`src/rtl/bus_arbiter_pkg.sv`:
```
// Shared definitions for the data-bus arbiter and its helpers.
// Holds the arbiter state encoding, the default sizing parameters and
// the fixed master index assignment used across the bus fabric.
package bus_arbiter_pkg;

  // Default sizing for the arbiter instance on the data-memory bus
  localparam int DEF_NUM_MST  = 4;
  localparam int DEF_MAX_LOCK = 16;

  // Fixed master positions on the request/grant vectors
  localparam int MST_CPU = 0;
  localparam int MST_DMA = 1;
  localparam int MST_DBG = 2;

  // Two-bit encoding so an illegal value exists and can be recovered from
  typedef enum logic [1:0] {
    ARB_IDLE   = 2'd0,
    ARB_LOCKED = 2'd1
  } arb_state_e;

endpackage

```
`src/rtl/bus_arbiter_rr_pick.sv`:
```
// Combinational rotate-priority encoder.
// Searches req starting at ptr+1 and wrapping modulo N; the first set bit
// wins. Generic enough to be shared with the interrupt controller.
// Ports:
//   req   - request vector, bit i belongs to requester i
//   ptr   - index of the previous winner (search starts just after it)
//   grant - one-hot winner, zero when no request
//   idx   - index of the winner, zero when no request
//   valid - at least one request present
module bus_arbiter_rr_pick #(
  parameter int N     = 4,
  parameter int IDX_W = $clog2(N)
) (
  input  logic [N-1:0]     req,
  input  logic [IDX_W-1:0] ptr,
  output logic [N-1:0]     grant,
  output logic [IDX_W-1:0] idx,
  output logic             valid
);

  logic [IDX_W-1:0] cand;

  // Walk the N candidates in rotated order; the previous winner is the
  // last one visited so it has the lowest priority this round.
  always_comb begin
    grant = '0;
    idx   = '0;
    valid = 1'b0;
    cand  = '0;
    for (int off = 1; off <= N; off++) begin
      cand = IDX_W'((int'(ptr) + off) % N);
      if (!valid && req[cand]) begin
        valid       = 1'b1;
        idx         = cand;
        grant[cand] = 1'b1;
      end
    end
  end

endmodule

```
`src/rtl/bus_arbiter.sv`:
```
// Round-robin arbiter for the shared data-memory bus.
// Grants are combinational in the request cycle so a free bus completes a
// single-cycle access immediately. A master may lock the bus for a burst;
// a watchdog breaks any lock after MAX_LOCK granted cycles and blocks that
// master from relocking until it drops its lock request.
// Ports:
//   clk          - clock, rising edge
//   rst          - asynchronous active-high reset
//   mst_req      - per-master bus request
//   mst_lock     - per-master lock request, meaningful only with mst_req
//   mst_grant    - one-hot-or-zero grant, combinational
//   bus_busy     - OR of mst_grant
//   owner        - index of the granted master, holds when no grant
//   locked       - registered, high while the bus is locked
//   lock_timeout - registered one-cycle pulse when a lock is broken
module bus_arbiter
  import bus_arbiter_pkg::*;
#(
  parameter int NUM_MST  = DEF_NUM_MST,
  parameter int MAX_LOCK = DEF_MAX_LOCK,
  parameter int IDX_W    = $clog2(NUM_MST)
) (
  input  logic               clk,
  input  logic               rst,
  input  logic [NUM_MST-1:0] mst_req,
  input  logic [NUM_MST-1:0] mst_lock,
  output logic [NUM_MST-1:0] mst_grant,
  output logic               bus_busy,
  output logic [IDX_W-1:0]   owner,
  output logic               locked,
  output logic               lock_timeout
);

  localparam int                 CNT_W    = $clog2(MAX_LOCK) + 1;
  localparam logic [CNT_W-1:0]   CNT_LAST = CNT_W'(MAX_LOCK - 1);
  localparam logic [IDX_W-1:0]   PTR_RST  = IDX_W'(NUM_MST - 1);

  arb_state_e         state_q, state_d;
  logic [IDX_W-1:0]   ptr_q, ptr_d;
  logic [IDX_W-1:0]   owner_q, owner_d;
  logic [CNT_W-1:0]   cnt_q, cnt_d;
  logic [NUM_MST-1:0] blk_q, blk_d;
  logic               timeout_d;
  logic [NUM_MST-1:0] grant_raw;

  logic [NUM_MST-1:0] pick_grant;
  logic [IDX_W-1:0]   pick_idx;
  logic               pick_valid;

  bus_arbiter_rr_pick #(
    .N     (NUM_MST),
    .IDX_W (IDX_W)
  ) u_pick (
    .req   (mst_req),
    .ptr   (ptr_q),
    .grant (pick_grant),
    .idx   (pick_idx),
    .valid (pick_valid)
  );

  // Next-state and grant logic. In IDLE the rotating picker decides and the
  // owner output follows the winner in the same cycle; in LOCKED only the
  // registered owner can be granted. The lock counter already counts the
  // IDLE grant cycle, so breaking at MAX_LOCK-1 caps a burst at MAX_LOCK
  // granted cycles. blk drops as soon as a master releases its lock line.
  always_comb begin
    state_d   = state_q;
    ptr_d     = ptr_q;
    owner_d   = owner_q;
    cnt_d     = cnt_q;
    blk_d     = blk_q & mst_lock;
    timeout_d = 1'b0;
    grant_raw = '0;
    owner     = owner_q;
    case (state_q)
      ARB_IDLE: begin
        grant_raw = pick_grant;
        if (pick_valid) begin
          owner   = pick_idx;
          ptr_d   = pick_idx;
          owner_d = pick_idx;
          if (mst_lock[pick_idx] && !blk_q[pick_idx]) begin
            state_d = ARB_LOCKED;
            cnt_d   = CNT_W'(1);
          end
        end
      end
      ARB_LOCKED: begin
        grant_raw[owner_q] = mst_req[owner_q];
        if (!mst_req[owner_q] || !mst_lock[owner_q]) begin
          state_d = ARB_IDLE;
        end else if (cnt_q == CNT_LAST) begin
          state_d        = ARB_IDLE;
          timeout_d      = 1'b1;
          blk_d[owner_q] = 1'b1;
        end else begin
          cnt_d = cnt_q + 1'b1;
        end
      end
      default: begin
        state_d = ARB_IDLE;
      end
    endcase
  end

  // Grants are suppressed for the whole reset pulse, not just after it
  assign mst_grant = rst ? '0 : grant_raw;
  assign bus_busy  = |mst_grant;

  // State register; ptr resets to the last master so master 0 wins first
  always_ff @(posedge clk or posedge rst) begin
    if (rst) begin
      state_q      <= ARB_IDLE;
      ptr_q        <= PTR_RST;
      owner_q      <= '0;
      cnt_q        <= '0;
      blk_q        <= '0;
      locked       <= 1'b0;
      lock_timeout <= 1'b0;
    end else begin
      state_q      <= state_d;
      ptr_q        <= ptr_d;
      owner_q      <= owner_d;
      cnt_q        <= cnt_d;
      blk_q        <= blk_d;
      locked       <= (state_d == ARB_LOCKED);
      lock_timeout <= timeout_d;
    end
  end

endmodule
```
`config.mk`:
```
export PLATFORM = ihp-sg13g2
export DESIGN_NAME = bus_arbiter
export DESIGN_NICKNAME = d
export VERILOG_FILES = /design/src/rtl/bus_arbiter_pkg.sv /design/src/rtl/bus_arbiter_rr_pick.sv /design/src/rtl/bus_arbiter.sv
export SDC_FILE = /design/constraint.sdc
export NUM_CORES = 1
export LEC_CHECK = 0
export ABC_AREA = 1
export BUFFER_PORTS_ARGS = -buffer_cell sg13g2_buf_4
export CAP_MARGIN = 10
export CORE_ASPECT_RATIO = 0.8
export CORE_MARGIN = 24
export CORE_UTILIZATION = 45
export CTS_CLUSTER_DIAMETER = 120
export DETAILED_ROUTE_END_ITERATION = 6
export HOLD_SLACK_MARGIN = 0.03
export PLACE_DENSITY = 0.65
export SLEW_MARGIN = 40
export SYNTH_ARGS = -nofsm -noshare
export SYNTH_HDL_FRONTEND = slang
export SYNTH_SLANG_ARGS = --single-unit
```
`constraint.sdc`:
```
create_clock -name clk -period 1.8 [get_ports clk]
set_input_delay 0.09 -clock clk [delete_from_list [all_inputs] [get_ports clk]]
set_output_delay 0.09 -clock clk [all_outputs]
set_load 0.01 [all_outputs]
```
==> metrics.txt <==
status=completed; Sequential Power Share=between 30% and 40%; Vias=between 1000 and 1500; main combinational cell family by area after synthesis=simple AND/OR/NAND/NOR gates; total power=approximately 1.8 mW; crit path launch type=flop; Max VDD drop=roughly 5.5 mV; Routed WL=approximately 4500 um; clock tree buffer depth=2; highest clock rate=0.610 GHz; top-area cell type share of the netlist area=between 30% and 40%; router iterations before antenna repair=4; chip height=111 um; Psw=approximately 0.76 mW; Final Max Tran Viols=0; Via-to-Cell Ratio=~5.7; clock power share=between 10% and 20%; post-synthesis mux area share=0%; Int Power=between 1 and 1.5 mW; most frequent CP cell=nand2_1; Final setup viols=0; crit-path max FO=7; share of cells above drive strength 1=a little over a fifth; Comb pwr share=between 50% and 60%; XOR/XNOR Fraction of Synth Area=less than 1%; pwr dens=702 nW/um^2; Clock Latency Late Sink=0.18 ns; drt initial violations=35; initial core utilization=between 40% and 50%; DP Wirelength=about 3700 um; complex-gate fraction of the synthesized area=approximately a tenth; WL/cell=20.1 um; Overflow after GRT=0; n_diodes=0; CP Data Required Time=approximately 1.7 ns; simple-gate area share of the yosys netlist=47.3%; first-pass GRT wire length=7490 um; Critical Path AT=between 1.5 and 2 ns; HP Class=in2reg; DP Cell Count=about 220; Mapped Cells=194; Antenna Violating Nets Remaining=0; initial antenna violation count=0; Top FF cell, synth=dfrbpq_1; Layout Skew=roughly 0.0037 ns; TritonCTS buffer count=5; GRT Total Usage=4.76%; number of global-route vias before repair=around 1400; Area growth syn-to-layout=15.8%; Mapped Area=2240 um^2; Crit-path slowest cell=dfrbpq_1; root buffer cell=buf_4; MaxCap Viol Count=0; die area=14100 um^2; Tcrit/Tclk final=slightly above 90%; io pins=19; worst hold margin=roughly 0.085 ns; Final GP Congestion=approximately 0.50; post-synth cell types=21; register area share after synthesis=between 30 and 40%; Port Buffers=18; NumNets Final=~240; max_slew headroom=around 90%; Area contributors post-synth=dfrbpq_1 33%, nand2_1 18%, nor2_1 7.1%, nand3_1 6.5%, inv_1 6.1%; critical path type=reg2out; row count=16; max-fanout violation count=0; number of synthesized register bits=15; Bufs and invs on worst path=2; crit path time final=~1.6 ns; H-tree level count=2; DR DRC count=0; CTS Sinks=15; cells along the critical path=buf_2, nand2_1, nand2_2, nand2_2, nand3_1, nor2_2, nand2_1, nand3_1, nand2_1, a21oi_1, nor2_1, nand2_1, buf_4; clk slew on worst S/H paths=around 0.04 ns; Die Width=approximately 130 um; Crit. End Element=output pin; Mean Syn Cell Area=about 12 um^2; total core area=4760 um^2; Tapcells=0; setup slack, reg-to-reg=approximately 0.22 ns; Ys Warns=1; Net Count, Synth=about 200; switching share of total power=41.5%; P_leak=around 150 nW; pin slew with the least headroom to its limit=about 0.25 ns; leading area contributor after synthesis=dfrbpq_1; Setup TNS=0 ns; final hold viol count=0; Worst path max stage delay=0.24 ns; CTS Hold Bufs=0; crit-path leading delay family=simple AND/OR/NAND/NOR gates; CTS tree=done; non-filler cells, final=around 220; largest net degree at the start of global routing=9
==> cell usage after synthesis, drive strengths merged (2+ instances only) <==
cell type / count
nand3b: 3
a21o: 2
a21oi: 12
a22oi: 4
dfrbpq: 15
nand2: 66
nand3: 16
inv: 28
nor3: 6
nor2: 27
o21ai: 5
nand4: 2
nor2b: 5
==> power groups by stage <==
stage          sequential [mW]  clock (mW)  combinational [mW]
2_1_floorplan            0.626           0               0.693
3_3_place_gp             0.639           0               0.960
3_5_place_dp             0.639           0               0.975
4_1_cts                  0.634       0.185               0.983
5_1_grt                  0.643       0.201                1.15
6_report                 0.635       0.183                1.00
==> final cells by class <==
class	count	area, um^2
sequential	15	735
timing repair buffer	25	314
multi-input combinational	150	1300
clock buffer	5	72.6
fill	288	2170
clock inverter	1	5.44
inverter	28	161
==> cell families after synthesis <==
group / after synthesis
xor gates and xnor gates: 1
DFF: 15
AOI/OAI and AO/OA: 23
buffers and inverters: 29
and+or+nand+nor: 126
==> path summary, 6_finish.rpt <==
path                                     endpoint  cells after the start            startpoint
max in group asynchronous  lock_timeout$_DFF_PP0_                      3                   rst
min                            blk_q[2]$_DFF_PP0_                      3           mst_lock[2]
max reg2reg                  cnt_q[4]$_DFFE_PP0P_                     13  ptr_q[0]$_DFFE_PP1P_
min in group asynchronous    ptr_q[0]$_DFFE_PP1P_                      2                   rst
min reg2reg                    blk_q[0]$_DFF_PP0_                      2    blk_q[0]$_DFF_PP0_
max                                      bus_busy                     13  ptr_q[0]$_DFFE_PP1P_
==> timing repair <==
action	in CTS	in global routing
setup buffers	0	2
resized for setup	0	3
setup endpoints to repair	0	9
==> cells in the final DEF (no fill, tap or decap), drive strengths merged <==
master and instances:
nor2b 5, inv 29, nand3b 3, xnor2 1
nand2 66, nand2b 1, buf 30, a21oi 12
o21ai 5, nor2 27, dfrbpq 15, nand3 16
nand4 2, a21o 2, a22oi 4, nor3 6
==> registers in the layout, indices dropped and copies added, names as in the netlist <==
signal / count
lock_timeout: 1
ptr_q: 2
owner_q: 2
cnt_q: 5
state_q: 1
blk_q: 4
==> stage by stage <==
step | instance area [um^2] | util [%] | setup WS [ns]
finish | 2590 | 54.4 | 0.161
global route | 2590 | 54.4 | -0.00722
CTS | 2570 | 53.9 | 0.0777
detailed placement | 2490 | 52.3 | 0.158
global placement | 2490 | 52.3 | 0.233
floorplan | 2240 | - | 0.480
==> worst register-to-register path: cells and delay by family (launching register included) <==
family,cells,stage delay [ns]
buffers and inverters,1,0.14
flip-flops,1,0.24
AND/OR/NAND/NOR,12,1.09
==> routing by layer <==
layer / wire (um) / vias to the layer above / track usage (%) / share of wire (%)
Metal3: 2390 / 27 / 9.11 / 53
Metal4: 127 / 0 / 0 / 2.8
Metal1: - / 690 / - / -
Metal5: 0 / - / 0 / 0
Metal2: 1980 / 566 / 9.98 / 44
No activity file was read; power rests on OpenSTA's default activity.
